## config.mk

```make
export PLATFORM = ihp-sg13g2
export DESIGN_NAME = mac_result_serializer
export DESIGN_NICKNAME = d
export VERILOG_FILES = /design/src/rtl/mac_result_serializer.sv
export SDC_FILE = /design/constraint.sdc
export NUM_CORES = 1
export LEC_CHECK = 0
export ABC_AREA = 1
export BUFFER_PORTS_ARGS = -buffer_cell sg13g2_buf_2
export CORE_MARGIN = 20
export CORE_UTILIZATION = 55
export CTS_CLUSTER_SIZE = 5
export DETAILED_ROUTE_END_ITERATION = 8
export PLACE_DENSITY = 0.79
export SYNTH_ARGS = -nofsm -noshare
export SYNTH_HDL_FRONTEND = slang
export SYNTH_SLANG_ARGS = --single-unit
export TNS_END_PERCENT = 100
```

## constraint.sdc

```tcl
create_clock -name clk -period 1.39 [get_ports clk]
set_input_delay 0.278 -clock clk [delete_from_list [all_inputs] [get_ports clk]]
set_output_delay 0.278 -clock clk [all_outputs]
set_load 0.005 [all_outputs]
```

## src/rtl/mac_result_serializer.sv

```systemverilog
// Buffers 16-bit MAC results in a word FIFO and streams them as byte pairs.
// Optional MAC_SER_PARITY_EN adds out_parity (XOR of out_data).
module mac_result_serializer #(
    parameter int DEPTH     = 4,
    parameter bit MSB_FIRST = 1'b1
) (
    input  logic                         clk,
    input  logic                         reset,
    input  logic                         in_valid,
    input  logic [15:0]                  in_data,
    input  logic                         out_ready,
    output logic                         out_valid,
    output logic [7:0]                   out_data,
    output logic                         out_last,
    output logic [$clog2(DEPTH+1)-1:0]   fifo_count,
    output logic                         overflow,
    input  logic                         ovf_clr
`ifdef MAC_SER_PARITY_EN
    ,
    output logic                         out_parity
`endif
);

    localparam int AW = (DEPTH > 1) ? $clog2(DEPTH) : 1;
    localparam int CW = $clog2(DEPTH + 1);

    typedef enum logic [1:0] {
        S_IDLE,
        S_BYTE0,
        S_BYTE1
    } state_t;

    state_t          r_state;
    state_t          w_state_nxt;
    logic [15:0]     r_mem [DEPTH];
    logic [AW-1:0]   r_wr_ptr;
    logic [AW-1:0]   r_rd_ptr;
    logic [CW-1:0]   r_count;
    logic [15:0]     r_hold;
    logic            r_ovf;

    logic            w_full;
    logic            w_not_empty;
    logic            w_pop;
    logic            w_push;
    logic            w_drop;
    logic [7:0]      w_first;
    logic [7:0]      w_second;

    assign w_full      = (r_count == CW'(DEPTH));
    assign w_not_empty = (r_count != '0);

    // A full FIFO still accepts a word when the head leaves on the same edge
    assign w_push = in_valid && (!w_full || w_pop);
    assign w_drop = in_valid && w_full && !w_pop;

    assign w_first  = MSB_FIRST ? r_hold[15:8] : r_hold[7:0];
    assign w_second = MSB_FIRST ? r_hold[7:0]  : r_hold[15:8];

    always_comb begin
        w_state_nxt = r_state;
        w_pop       = 1'b0;
        out_valid   = 1'b0;
        out_last    = 1'b0;
        out_data    = 8'h00;
        unique case (r_state)
            S_IDLE: begin
                if (w_not_empty) begin
                    w_pop       = 1'b1;
                    w_state_nxt = S_BYTE0;
                end
            end
            S_BYTE0: begin
                out_valid = 1'b1;
                out_data  = w_first;
                if (out_ready) begin
                    w_state_nxt = S_BYTE1;
                end
            end
            S_BYTE1: begin
                out_valid = 1'b1;
                out_last  = 1'b1;
                out_data  = w_second;
                if (out_ready) begin
                    if (w_not_empty) begin
                        w_pop       = 1'b1;
                        w_state_nxt = S_BYTE0;
                    end else begin
                        w_state_nxt = S_IDLE;
                    end
                end
            end
            default: begin
                w_state_nxt = S_IDLE;
            end
        endcase
    end

    always_ff @(posedge clk or posedge reset) begin
        if (reset) begin
            r_state <= S_IDLE;
        end else begin
            r_state <= w_state_nxt;
        end
    end

    // Storage array needs no reset; pointers and count define validity
    always_ff @(posedge clk) begin
        if (w_push) begin
            r_mem[r_wr_ptr] <= in_data;
        end
    end

    always_ff @(posedge clk or posedge reset) begin
        if (reset) begin
            r_wr_ptr <= '0;
            r_rd_ptr <= '0;
            r_count  <= '0;
            r_hold   <= 16'h0000;
        end else begin
            if (w_push) begin
                r_wr_ptr <= r_wr_ptr + AW'(1);
            end
            if (w_pop) begin
                r_rd_ptr <= r_rd_ptr + AW'(1);
                r_hold   <= r_mem[r_rd_ptr];
            end
            unique case ({w_push, w_pop})
                2'b10:   r_count <= r_count + CW'(1);
                2'b01:   r_count <= r_count - CW'(1);
                default: r_count <= r_count;
            endcase
        end
    end

    // A drop on the same edge as a clear keeps the flag set
    always_ff @(posedge clk or posedge reset) begin
        if (reset) begin
            r_ovf <= 1'b0;
        end else if (w_drop) begin
            r_ovf <= 1'b1;
        end else if (ovf_clr) begin
            r_ovf <= 1'b0;
        end
    end

    assign fifo_count = r_count;
    assign overflow   = r_ovf;

`ifdef MAC_SER_PARITY_EN
    assign out_parity = ^out_data;
`endif

endmodule

```

## ihp-sg13g2_excerpts/config.mk

```make
# From ihp-sg13g2/config.mk (excerpt)
# The design's config.mk overrides what is set with ?=.
export DONT_USE_CELLS += \
sg13g2_lgcp_1 \
sg13g2_sighold \
sg13g2_slgcp_1 \
sg13g2_dfrbp_2
export IO_PLACER_V ?= Metal2
export IO_PLACER_H ?= Metal3
export MIN_ROUTING_LAYER    ?= Metal2
export MAX_ROUTING_LAYER    ?= Metal5
```

## ihp-sg13g2_excerpts/tech.lef

```lef
# From ihp-sg13g2/lef/sg13g2_tech.lef (excerpt)
LAYER Metal2
  TYPE ROUTING ;
  DIRECTION VERTICAL ;
  PITCH 0.48 ;
  WIDTH 0.20 ;
END Metal2
LAYER Metal3
  TYPE ROUTING ;
  DIRECTION HORIZONTAL ;
  PITCH 0.42 ;
  WIDTH 0.20 ;
END Metal3
LAYER Metal4
  TYPE ROUTING ;
  DIRECTION VERTICAL ;
  PITCH 0.48 ;
  WIDTH 0.20 ;
END Metal4
LAYER Metal5
  TYPE ROUTING ;
  DIRECTION HORIZONTAL ;
  PITCH 0.42 ;
  WIDTH 0.20 ;
END Metal5
# From ihp-sg13g2/lef/sg13g2_stdcell.lef (excerpt)
SITE CoreSite
  CLASS CORE ;
  SIZE 0.48 BY 3.78 ;
END CoreSite
```

## ihp-sg13g2_excerpts/setRC.tcl

```tcl
# From ihp-sg13g2/setRC.tcl (excerpt)
# kohm/um and pF/um, for estimates until the routed wires are extracted.
set_layer_rc -layer Metal2 -resistance 2.53519E-03 -capacitance 1.69121E-04
set_layer_rc -layer Metal3 -resistance 1.54329E-03 -capacitance 1.82832E-04
set_layer_rc -layer Metal4 -resistance 6.31424E-04 -capacitance 1.66454E-04
set_layer_rc -layer Metal5 -resistance 6.84051E-04 -capacitance 8.57431E-05
set_wire_rc -signal -resistance 2.07259E-03 -capacitance 1.73072E-04
set_wire_rc -clock -resistance 2.48603E-03 -capacitance 1.44812E-04
```

## ihp-sg13g2_excerpts/cells.lib

```liberty
/* Excerpt of the cell library that the flow read, with its values unchanged. Cells: for some kinds
   of gate, the type with the most total area after synthesis of run 1. It also covers part of the
   worst setup path after synthesis of run 1. Delay tables are given for some arcs of that path. The
   other tables are samples, cut to their first index points. Everything else is left out. */
/* ihp-sg13g2/lib/sg13g2_stdcell_typ_1p20V_25C.lib */
library (sg13g2_stdcell_typ_1p20V_25C) {
  delay_model : table_lookup;
  capacitive_load_unit (1,pf);
  leakage_power_unit : "1pW";
  time_unit : "1ns";
  voltage_unit : "1V";
  nom_temperature : 25;
  nom_voltage : 1.2;
  operating_conditions (sg13g2_stdcell_typ_1p20V_25C) {
    process : 1;
    temperature : 25;
    voltage : 1.2;
  }
  power_lut_template (POWER_7x7ds1) {
    variable_1 : input_transition_time;
    variable_2 : total_output_net_capacitance;
  }
  lu_table_template (TIMING_DELAY_7x7ds1) {
    variable_1 : input_net_transition;
    variable_2 : total_output_net_capacitance;
  }
  power_lut_template (passive_POWER_7x1ds1) {
    variable_1 : input_transition_time;
  }
  cell (sg13g2_a21oi_2) {
    area : 14.5152;
    pin (Y) {
      direction : "output";
      function : "!((A1*A2)+B1)";
      max_capacitance : 0.6;
      timing () {
        related_pin : "A1";
        timing_sense : negative_unate;
        timing_type : combinational;
        cell_rise (TIMING_DELAY_7x7ds1) {
          index_1 ("0.0186, 0.0966, 0.174, 0.3294, 0.6408, 1.263, 2.5074");
          index_2 ("0.001, 0.0468, 0.078, 0.1296, 0.216, 0.36, 0.6");
          values ( \
            "0.0426892, 0.17852, 0.269002, 0.418546, 0.668609, 1.08553, 1.78121", \
            "0.0672979, 0.210893, 0.301835, 0.45173, 0.702437, 1.11971, 1.81559", \
            "0.0802396, 0.238021, 0.330107, 0.480263, 0.7311, 1.14825, 1.84389", \
            "0.0951889, 0.285704, 0.384, 0.537452, 0.789222, 1.20678, 1.90207", \
            "0.110399, 0.361723, 0.476112, 0.64425, 0.905577, 1.32634, 2.02224", \
            "0.124845, 0.46811, 0.612654, 0.813549, 1.10723, 1.55231, 2.25791", \
            "0.1438, 0.608124, 0.804323, 1.06648, 1.4228, 1.93615, 2.69882" \
          );
        }
      }
    }
    pin (A1) {
      direction : "input";
      capacitance : 0.00581304;
    }
    pin (A2) {
      direction : "input";
      capacitance : 0.00608028;
    }
    pin (B1) {
      direction : "input";
      capacitance : 0.00564011;
    }
  }
  cell (sg13g2_dfrbpq_1) {
    area : 48.9888;
    cell_leakage_power : 510.516;
    pin (Q) {
      direction : "output";
      function : "IQ";
      max_capacitance : 0.3;
    }
    pin (CLK) {
      direction : "input";
      capacitance : 0.00276968;
      internal_power () {
        rise_power (passive_POWER_7x1ds1) {
          index_1 ("0.0186, 0.0966, 0.174");
          values ( \
            "0.0110468, 0.0106605, 0.0106869" \
          );
        }
      }
    }
    pin (D) {
      direction : "input";
      capacitance : 0.00141962;
    }
    pin (RESET_B) {
      direction : "input";
      capacitance : 0.00508666;
    }
    ff (IQ,IQN) {
      clear : "RESET_B'";
      clocked_on : "CLK";
      next_state : "D";
    }
  }
  cell (sg13g2_nand2_1) {
    area : 7.2576;
    cell_leakage_power : 81.2456;
    pin (Y) {
      direction : "output";
      function : "!(A*B)";
      max_capacitance : 0.3;
    }
    pin (A) {
      direction : "input";
      capacitance : 0.00288593;
    }
    pin (B) {
      direction : "input";
      capacitance : 0.00297812;
    }
  }
  cell (sg13g2_o21ai_1) {
    area : 9.072;
    cell_leakage_power : 126.64;
    pin (Y) {
      direction : "output";
      function : "!((A1+A2)*B1)";
      max_capacitance : 0.3;
      timing () {
        related_pin : "A2";
        timing_sense : negative_unate;
        timing_type : combinational;
        cell_rise (TIMING_DELAY_7x7ds1) {
          index_1 ("0.0186, 0.0966, 0.174, 0.3294, 0.6408, 1.263, 2.5074");
          index_2 ("0.001, 0.0234, 0.039, 0.0648, 0.108, 0.18, 0.3");
          values ( \
            "0.0584838, 0.216364, 0.323736, 0.501108, 0.797254, 1.29094, 2.11355", \
            "0.0878974, 0.251992, 0.359716, 0.537206, 0.834034, 1.32767, 2.1505", \
            "0.108542, 0.286795, 0.394957, 0.572486, 0.869307, 1.3633, 2.186", \
            "0.138326, 0.351492, 0.466028, 0.646014, 0.942668, 1.43697, 2.25916", \
            "0.182284, 0.454787, 0.590403, 0.787454, 1.09313, 1.58775, 2.4096", \
            "0.246029, 0.602823, 0.773941, 1.01491, 1.36082, 1.8818, 2.7062", \
            "0.341258, 0.812032, 1.03885, 1.34698, 1.78162, 2.39048, 3.28783" \
          );
        }
      }
      internal_power () {
        related_pin : "B1";
        rise_power (POWER_7x7ds1) {
          index_1 ("0.0186, 0.0966");
          index_2 ("0.001, 0.0234");
          values ( \
            "0.00172614, 0.00224959", \
            "0.00156982, 0.00200902" \
          );
        }
      }
    }
    pin (A1) {
      direction : "input";
      capacitance : 0.00337155;
    }
    pin (A2) {
      direction : "input";
      capacitance : 0.0033406;
    }
    pin (B1) {
      direction : "input";
      capacitance : 0.00320963;
    }
  }
}
```

Cells and area after synthesis of run 1, for the excerpt's cell types
{"lib_cell": "dfrbpq_1", "n": 90, "total_area_um2": 4409.0}
{"lib_cell": "o21ai_1", "n": 131, "total_area_um2": 1188.4}
{"lib_cell": "nand2_1", "n": 90, "total_area_um2": 653.2}
{"lib_cell": "a21oi_2", "n": 1, "total_area_um2": 14.5}
{"lib_cell": "types not in the excerpt (18)", "n": 148, "total_area_um2": 1279.2}
{"lib_cell": "all cells", "n": 460, "total_area_um2": 7544.3}

Slew, load and delay along the worst setup path after synthesis of run 1
Ideal clock, no wire load.
{"block": "synth_launch", "kind": "input to register", "port_arrival_ns": 0.2780}
{"lib_cell": "inv_2", "pins": "A -> Y", "edges": "rise -> fall", "in_slew_ns": 0.0000, "output_load_pF": 0.0120, "arc_delay_ns": 0.0247}
{"lib_cell": "nand2_1", "pins": "A -> Y", "edges": "fall -> rise", "in_slew_ns": 0.0210, "output_load_pF": 0.0057, "arc_delay_ns": 0.0370}
{"lib_cell": "nand2b_2", "pins": "B -> Y", "edges": "rise -> fall", "in_slew_ns": 0.0398, "output_load_pF": 0.0087, "arc_delay_ns": 0.0512}
{"lib_cell": "a21oi_2", "pins": "A1 -> Y", "edges": "fall -> rise", "in_slew_ns": 0.0424, "output_load_pF": 0.0139, "arc_delay_ns": 0.0890}
{"lib_cell": "inv_1", "pins": "A -> Y", "edges": "rise -> fall", "in_slew_ns": 0.0863, "output_load_pF": 0.0055, "arc_delay_ns": 0.0520}
{"lib_cell": "nor2_2", "pins": "B -> Y", "edges": "fall -> rise", "in_slew_ns": 0.0359, "output_load_pF": 0.0165, "arc_delay_ns": 0.0848}
{"lib_cell": "nand2_2", "pins": "A -> Y", "edges": "rise -> fall", "in_slew_ns": 0.0875, "output_load_pF": 0.0163, "arc_delay_ns": 0.0860}
{"lib_cell": "buf_4", "pins": "A -> X", "edges": "fall -> fall", "in_slew_ns": 0.0702, "output_load_pF": 0.0315, "arc_delay_ns": 0.1086}
{"lib_cell": "o21ai_1", "pins": "A2 -> Y", "edges": "fall -> rise", "in_slew_ns": 0.0400, "output_load_pF": 0.0014, "arc_delay_ns": 0.0695}
{"block": "synth_path_end", "arrival_time_ns": 0.8808, "required_ns": 1.2631, "path_slack_ns": 0.3824}

==> metrics.txt, run 1 <==
crit path launch type flip-flop; Synth top area share 58.4%; worst-margin pin slew 207 ps; sw frac ~27%; Seq pwr share between 50% and 60%; Detailed Routing Iterations Pass 1 4; Worst-Skew Late Latency approximately 350 ps; DP Wirelength around 9900 um; clock skew around 14 ps; Leak around 0.32 uW; clk sink count 90; Total GRT Usage ~7.4%; Critical R2R Launch fifo_count[2]; n_taps 0; routed length on Metal4 379 um; failing checks max-fanout violations; Synth area leaders dfrbpq_1 58%, o21ai_1 16%, nand2_1 8.7%; crit path from r_state[1]; Fmax 786 MHz; final setup fails 0; # fillers between 600 and 700; number of global-route vias before repair between 3,000 and 4,000; leading area contributor after synthesis dfrbpq_1; largest net degree at the start of global routing 17; CTS Buf Count 17; Crit path required time roughly 1100 ps; I/O pin total 35; area growth from synthesis to layout 17.6%; internal power between 7000 and 8000 uW; status finished, violations left; CTS tree built; Seq/Total Area, Yosys roughly three fifths; Die H between 150 and 200 um; Final ANT Viol Nets 0; Max Slew Vio Count 0; hold buffer count at CTS 0; GP Congestion 0.475; Port Buffers 34; FF+latch count, synth 90; Slew headroom approximately nine tenths; Hold Crit Class in -> reg; drt wl/cell between 20 and 25 um; R2R Setup Slk around 190 ps; kind of critical path reg -> out; drt via density 5.56; CTS H-tree lvls 4; Routed Wire Length about 13,000 um; unrepaired setup endpoints after global routing no; share of layout cells above drive strength 1 between 10% and 20%; critical path peak fanout 7; Die Width 157 um; Max Root-Sink Buffers 2; Netlist Area Pre-Place ~7500 um^2; net load switching power about 2700 uW; Comb pwr share between 20 and 30%; Worst Hold Depth 2; die area ~25,000 um^2; fin worst setup slack 117 ps; Rows 30; drt drc 0; Initial Utilization 57.0%; footprint of the multi-input gates about 2600 um^2; synthesized instance count 460; Overflow after GRT 0; clock root buffer buf_4; Hold EP r_state[0]; Storage cell area about 4400 um^2; Worst R2R Path Depth 10; CP arrival 990 ps; top sig layer Metal4; Final Hold Viols 0; DRT iter0 DRCs ~180; first-pass GRT wire length about 20,000 um; synth warn 1; clock share of power 15.4%; power density cells 1110 nW/um^2; Max Cap Viol 0; Core Region ~13,000 um^2; max-fanout violation count 1; Metal3 wire length between 5000 and 6000 um; Mean Syn Cell Area between 15 and 20 um^2; via count about 3,300; wire length on Metal2 a little under 7000 um; Placement Setup Slack 103 ps; # diodes 0; initial antenna violation count 0; fin crit share between 90% and 100%; Layout Cells excl Fill 600; crit end category output port; Distinct cells, synth 22; Setup TNS Final 0 ps; RR Endpoint r_mem[3][11]; Layout Nets between 600 and 700; Cells after DPL around 580; post-layout min period approximately 1300 ps; Clk pin slew, worst setup/hold paths roughly 40 ps; maximum vdd drop 17.3 mV; hold wc startpoint out_ready; most frequent cells in the layout 131 x o21ai_1, 89 x nand2_1, 88 x dfrbpq_1; most common cell after layout, fill and taps aside o21ai_1
cell usage after synthesis, drive strengths merged:
library cell	instances
a21oi	19
nand3	4
mux2	8
nand4	1
dfrbpq	90
nand2	93
buf	28
xnor2	5
tiehi	1
nor2	22
inv	52
o21ai	131
nand2b	3
xor2	2
nor3	1
timing repair:
item,in CTS,in global routing
setup buffers,0,2
gates resized for setup,1,6
gates cloned,0,0
endpoints found under the setup margin,4,9
pin swaps,0,1
how the worst max path moves through the flow:
| stage | cells past startpoint | slack, ps | endpoint |
|---|---|---|---|
| 2_1_floorplan | 9 | 380 | r_mem[1][0] |
| 3_3_place_gp | 11 | 160 | r_mem[3][9] |
| 3_5_place_dp | 12 | 100 | r_mem[3][11] |
| 4_1_cts | 5 | 30 | out_data[0] |
| 5_1_grt | 6 | 10 | out_data[4] |
| 6_report | 6 | 120 | out_data[1] |
area by class of cell:
type | count | area share [%]
flip-flops and latches | 90 | 49.7
clock buffers | 17 | 4.42
clock inverters | 6 | 0.368
repair buffers | 82 | 8.10
inverters | 52 | 3.25
tie cells | 64 | 5.23
multi-input cells | 289 | 28.9
sequential cells by signal, summed over array words and instances, names as in the netlist:
signal and flops:
r_mem 64, r_hold 16, fifo_count 3, r_rd_ptr 2, r_state 2, r_wr_ptr 2
overflow 1
critical path: stages, from the launching register on:
cell	delay [ps]
dfrbpq_2	200
inv_2	40
nor2_2	100
buf_8	100
nand2_1	60
o21ai_1	50
buf_2	100
logic make-up (layout without fill, tap and decap cells):
family | Yosys count | count (layout) | share of synthesized area, %
compound gates | 150 | 150 | 18.1
mux | 8 | 8 | 1.92
simple gates | 124 | 124 | 12.5
other cells | 1 | 64 | 0.0962
buf+inv | 80 | 157 | 7.55
flops | 90 | 90 | 58.4
xor+xnor | 7 | 7 | 1.35
power groups by stage:
stage	Combinational (uW)	Clock (uW)	Sequential, uW
2_1_floorplan	1980	0	5500
3_3_place_gp	2600	0	5610
3_5_place_dp	2720	0	5630
4_1_cts	2730	1550	5600
5_1_grt	3120	1650	5690
6_report	2760	1530	5610
per-layer routing:
| layer | vias up | track usage (%) |
|---|---|---|
| Metal3 | 74 | 11.1 |
| Metal5 | - | 0 |
| Metal2 | 1477 | 19.2 |
| Metal4 | 0 | 0.0564 |
| Metal1 | 1787 | - |
per-stage QoR:
step                instance area (um^2)  power, uW  utilization [%]  hold WS, ps
floorplan                           8000       7470                -          268
global placement                    8410       8210             63.6          277
CTS                                 8830       9890             66.8         93.0
detailed placement                  8410       8350             63.6          282
finish                              8870       9890             67.1          101
global route                        8870      10500             67.1         50.5
Note: power is estimated with default switching activity, not from simulation.
==> run 2: changes to the inputs <==
--- a/config.mk
+++ b/config.mk
@@ -5,7 +5,6 @@
 export SDC_FILE = /design/constraint.sdc
 export NUM_CORES = 1
 export LEC_CHECK = 0
-export ABC_AREA = 1
 export BUFFER_PORTS_ARGS = -buffer_cell sg13g2_buf_2
 export CORE_MARGIN = 20
 export CORE_UTILIZATION = 55
==> metrics.txt, run 2 <==
worst-margin pin slew about 310 ps; routed length on Metal4 ~37 um; top cells by instance count after synthesis 90 x dfrbpq_1, 59 x mux2_1, 24 x mux2_2; multiplexer share of the synthesized area between 20 and 30%; CP arrival between 1000 and 1500 ps; Cells after DPL between 300 and 400; most numerous cell in the Yosys netlist dfrbpq_1; n_taps 0; Storage cell area ~4400 um^2; largest family of logic cells by synthesized area multiplexers; first-pass GRT wire length approximately 18,000 um; most common flop cell mapped by yosys dfrbpq_1; synth warn 1; largest stage delay on the critical path around 230 ps; Die H between 150 and 200 um; Core Region roughly 13,000 um^2; Final Hold Viols 0; clock skew slightly below 6 ps; Overflow after GRT 0; clock root buffer buf_4; Seq/Total Area, Yosys between 50% and 60%; Setup TNS Final 0 ps; Max Slew Vio Count 0; hold buffer count at CTS 0; status finished, violations left; most common cell after layout, fill and taps aside dfrbpq_1; CTS tree built; Routed Wire Length around 11,000 um; most frequent cells in the layout 89 x dfrbpq_1, 64 x tiehi, 59 x mux2_1; largest register by flop count r_mem; simple-gate share of the synthesized area around 3.7%; Slew headroom between 80% and 90%; critical path peak fanout 7; post-synthesis compound-gate area fraction 2.83%; final setup fails 0; drt drc 0; Max Cap Viol 0; CTS Buf Count 17; Initial Utilization between 50% and 60%; post-layout min period ~1300 ps; CTS H-tree lvls 4; Hold Crit Class in -> reg; Distinct cells, synth 30; Total GRT Usage around 6.6%; wire length on Metal2 6390 um; CP max stage cell dfrbpq_2; Max Root-Sink Buffers 2; Layout Cells excl Fill ~410; die area ~25,000 um^2; drt wl/cell 28.0 um; # diodes 0; Synth area leaders dfrbpq_1 58%, mux2_1 14%, mux4_1 8.1%; Detailed Routing Iterations Pass 1 4; I/O pin total 35; # fillers 600; fin crit share a little over nine tenths; initial antenna violation count 0; unrepaired setup endpoints after global routing no; synthesized instance count approximately 270; Rows 30; max FFs per register between 60 and 70; xor and xnor fraction of the mapped netlist area 0.960%; Fmax 759 MHz; Netlist Area Pre-Place 7560 um^2; share of layout cells above drive strength 1 between 20% and 30%; crit end category output port; DP Wirelength approximately 8600 um; GP Congestion ~0.5; crit path launch type flip-flop; failing checks max-fanout violations; Layout Nets between 400 and 500; FF+latch count, synth 90; Metal3 wire length 4970 um; via count 2,369; number of global-route vias before repair approximately 2,600; Synth top area share slightly below 60%; Die Width 157 um; largest net degree at the start of global routing 17; area growth from synthesis to layout 14.8%; kind of critical path reg -> out; clk sink count 90; Mean Syn Cell Area around 28 um^2; critical path cell sequence nor2b_2 > buf_1 > a22oi_1 > inv_1 > buf_2; Clk pin slew, worst setup/hold paths 40 ps; Crit path required time between 1000 and 1500 ps; drt via density slightly below 6; leading area contributor after synthesis dfrbpq_1; Final ANT Viol Nets 0; maximum vdd drop 11.9 mV; Worst-Skew Late Latency between 300 and 400 ps; Leak 0.346 uW; power density cells ~1200 nW/um^2; max-fanout violation count 1; Port Buffers 34; DRT iter0 DRCs 87; footprint of the multi-input gates 2730 um^2
==> run 2: path summary, 6_finish.rpt <==
check                               from      endpoint  slack (ps)  cells past startpoint
hold reg to reg              r_wr_ptr[0]   r_wr_ptr[0]         300                      1
max in group asynchronous          reset    r_hold[12]         810                      3
hold / removal                   ovf_clr      overflow         120                      3
min in group asynchronous          reset   r_wr_ptr[0]         280                      2
setup reg to reg           fifo_count[0]  r_mem[3][14]         110                      6
setup / recovery              r_state[0]   out_data[4]          70                      5
==> run 2: what timing repair did <==
| item | CTS | global route |
|---|---|---|
| setup buffers | 1 | 1 |
| pin swaps | 0 | 1 |
| endpoints found under the setup margin | 5 | 23 |
| resized for setup | 1 | 7 |
| cloned | 0 | 0 |
| hold endpoints to repair | 0 | 0 |
==> run 2: where the power goes <==
group | internal (uW) | switching [uW]
logic | 1980 | 1030
registers | 5320 | 535
clock network | 881 | 643
total | 8180 | 2210
==> run 2: worst max-delay path, delay by kind of cell (launching register included) <==
family                 cells  cell delay (ps)
AO/OA/AOI/OAI              1               80
AND/OR/NAND/NOR            1              140
buffers and inverters      3              260
flip-flops                 1              230
==> run 2: cell families after synthesis <==
group,Yosys count
other,1
and+or+nand+nor,30
AOI/OAI and AO/OA,21
DFF,90
xor gates and xnor gates,5
muxes,99
buffers and inverters,28
==> run 2: per-layer routing <==
metal	vias up	part of all wire (%)	track usage, %
Metal5	-	0	0
Metal4	0	0.32	0
Metal3	10	44	10.4
Metal2	1080	56	16.7
Metal1	1279	-	-
==> run 2: layout make-up <==
cell class,count,share of cell area [%]
clock inverters,6,0.376
tie cells,64,5.35
multi-input cells,155,31.5
repair buffers,64,6.63
clock buffers,17,4.52
flip-flops and latches,90,50.8
inverters,11,0.836
==> run 2: metrics by stage <==
| step | hold WS (ps) | total power [uW] | worst slack [ps] | util [%] | cell area [um^2] |
|---|---|---|---|---|---|
| 6_report | 125 | 10400 | 72.3 | 65.6 | 8680 |
| 5_1_grt | 99.9 | 10800 | 4.13 | 65.6 | 8680 |
| 4_1_cts | 115 | 10400 | 8.01 | 65.4 | 8650 |
| 3_5_place_dp | 291 | 8900 | 85.3 | 62.1 | 8220 |
| 3_3_place_gp | 278 | 8790 | 139 | 62.1 | 8220 |
| 2_1_floorplan | 269 | 8240 | 364 | - | 8010 |
==> run 3: changes to the inputs <==
--- a/config.mk
+++ b/config.mk
@@ -6,11 +6,10 @@
 export NUM_CORES = 1
 export LEC_CHECK = 0
 export BUFFER_PORTS_ARGS = -buffer_cell sg13g2_buf_2
-export CORE_MARGIN = 20
-export CORE_UTILIZATION = 55
+export CORE_UTILIZATION = 50
 export CTS_CLUSTER_SIZE = 5
 export DETAILED_ROUTE_END_ITERATION = 8
-export PLACE_DENSITY = 0.79
+export PLACE_DENSITY = 0.73
 export SYNTH_ARGS = -nofsm -noshare
 export SYNTH_HDL_FRONTEND = slang
 export SYNTH_SLANG_ARGS = --single-unit
==> metrics.txt, run 3 (synthesized netlist as in run 2, its figures left out) <==
via count 2,339; CTS H-tree lvls 4; failing checks max-fanout violations; Worst Path Buf+Inv 2; # fillers just over 700; GP Congestion 0.455; area growth from synthesis to layout 15.6%; drt wl/cell ~27 um; Max Slew Vio Count 0; maximum vdd drop approximately 23 mV; n_taps 0; largest register by flop count r_mem; Finished Cell Area about 8700 um^2; Final Util between 50 and 60%; unrepaired setup endpoints after global routing no; Initial Utilization 51.0%; footprint of the multi-input gates around 2700 um^2; internal power just over 8000 uW; Max Root-Sink Buffers 2; hold buffer count at CTS 0; Worst-Skew Late Latency 340 ps; crit path launch type flip-flop; # diodes 0; Routed Wire Length between 10,000 and 15,000 um; Setup TNS Final 0 ps; most common cell after layout, fill and taps aside dfrbpq_1; critical path peak fanout 7; Final ANT Viol Nets 0; CP delay by family, top buffers and inverters; most frequent cells in the layout 88 x dfrbpq_1, 64 x tiehi, 59 x mux2_1; clock skew approximately 4.7 ps; Storage cell area about 4400 um^2; Seq pwr share around 56%; drt via density about 5.7; initial antenna violation count 0; Core Region 14,800 um^2; Post-DP Area approximately 8200 um^2; power density cells around 1200 nW/um^2; Total GRT Usage 6.47%; max FFs per register 64; share of layout cells above drive strength 1 23.3%; Final Hold Viols 0; sw frac between 20% and 30%; Fin Hold WS 126 ps; Die Width between 150 and 200 um; number of global-route vias before repair 2,618; critical path cell sequence inv_8 > nand3b_1 > o21ai_1 > buf_1 > mux2_1; post-layout min period ~1300 ps; DRT iter0 DRCs between 90 and 100; fin worst setup slack roughly 86 ps; Layout Nets between 400 and 500; Slew headroom 89.6%; Die H 158 um; Overflow after GRT 0; Placement Setup Slack 70.6 ps; Max Cap Viol 0; Leak ~0.44 uW; Crit path required time between 1500 and 2000 ps; largest stage delay on the critical path 250 ps; first-pass GRT wire length between 15,000 and 20,000 um; Rows 32; status finished, violations left; Hold Crit Class in -> reg; worst-margin pin slew approximately 260 ps; CP arrival approximately 1500 ps; final setup fails 0; drt drc 0; Port Buffers 34; Detailed Routing Iterations Pass 1 4; kind of critical path reg -> reg; largest net degree at the start of global routing 17; Clk pin slew, worst setup/hold paths around 30 ps; crit end category flip-flop; die area roughly 25,000 um^2; Comb pwr share about 30%; CP max stage cell dfrbpq_1; clk sink count 90; net load switching power 2210 uW; CTS tree built; fin crit share 93.8%; clock root buffer buf_4; max-fanout violation count 1; clock share of power between 10% and 20%; DP Wirelength approximately 8400 um; I/O pin total 35; CTS Buf Count 17; Fmax 767 MHz
-- run 3: changes by cell type in the layout (fill, tap and decap cells not counted), sizes merged --
cell  delta
buf      +5
-- run 3: power by group through the flow --
stage	combinational [uW]	clock, uW	sequential (uW)
floorplan	2580	0	5660
global placement	2940	0	5870
detailed placement	3000	0	5890
CTS	3040	1550	5860
global route	3340	1650	5960
finish	3070	1520	5840
-- run 3: layout make-up --
type	instances	area share, %
sequential	90	50.5
multi-input combinational	155	31.3
timing repair buffer	69	7.23
tie	64	5.32
clock buffer	17	4.49
inverter	11	0.831
clock inverter	6	0.374
-- run 3: repair_timing --
item | in CTS | in global routing
setup endpoints to repair | 6 | 6
setup buffers | 1 | 5
resized for setup | 3 | 3
-- run 3: per-layer routing --
metal	vias to the layer above	routed length [um]	track usage [%]
Metal5	-	0	0
Metal4	0	80	0
Metal3	23	4810	10.3
Metal2	1034	6250	16.3
Metal1	1282	-	-
-- run 3: path summary, 6_finish.rpt --
check	startpoint	endpoint	slack [ps]	cells after the start
worst max-delay path	fifo_count[0]	r_mem[2][10]	90	5
worst min-delay path	ovf_clr	overflow	130	3
worst max register to register	fifo_count[0]	r_mem[2][10]	90	5
worst min register to register	r_wr_ptr[0]	r_wr_ptr[0]	300	1
max in group asynchronous	reset	r_hold[7]	790	3
min in group asynchronous	reset	fifo_count[1]	310	2
-- run 3: metrics by stage --
| step | power, uW | cells |
|---|---|---|
| floorplan | 8240 | 337 |
| global placement | 8810 | 383 |
| detailed placement | 8900 | 383 |
| CTS | 10500 | 407 |
| global route | 10900 | 412 |
| finish | 10400 | 412 |
-- run 3: worst min-delay path: cells and delay by family --
family / cells / cell delay, ps
AO/OA/AOI/OAI: 1 / 70
buffers and inverters: 1 / 50
AND/OR/NAND/NOR: 1 / 30
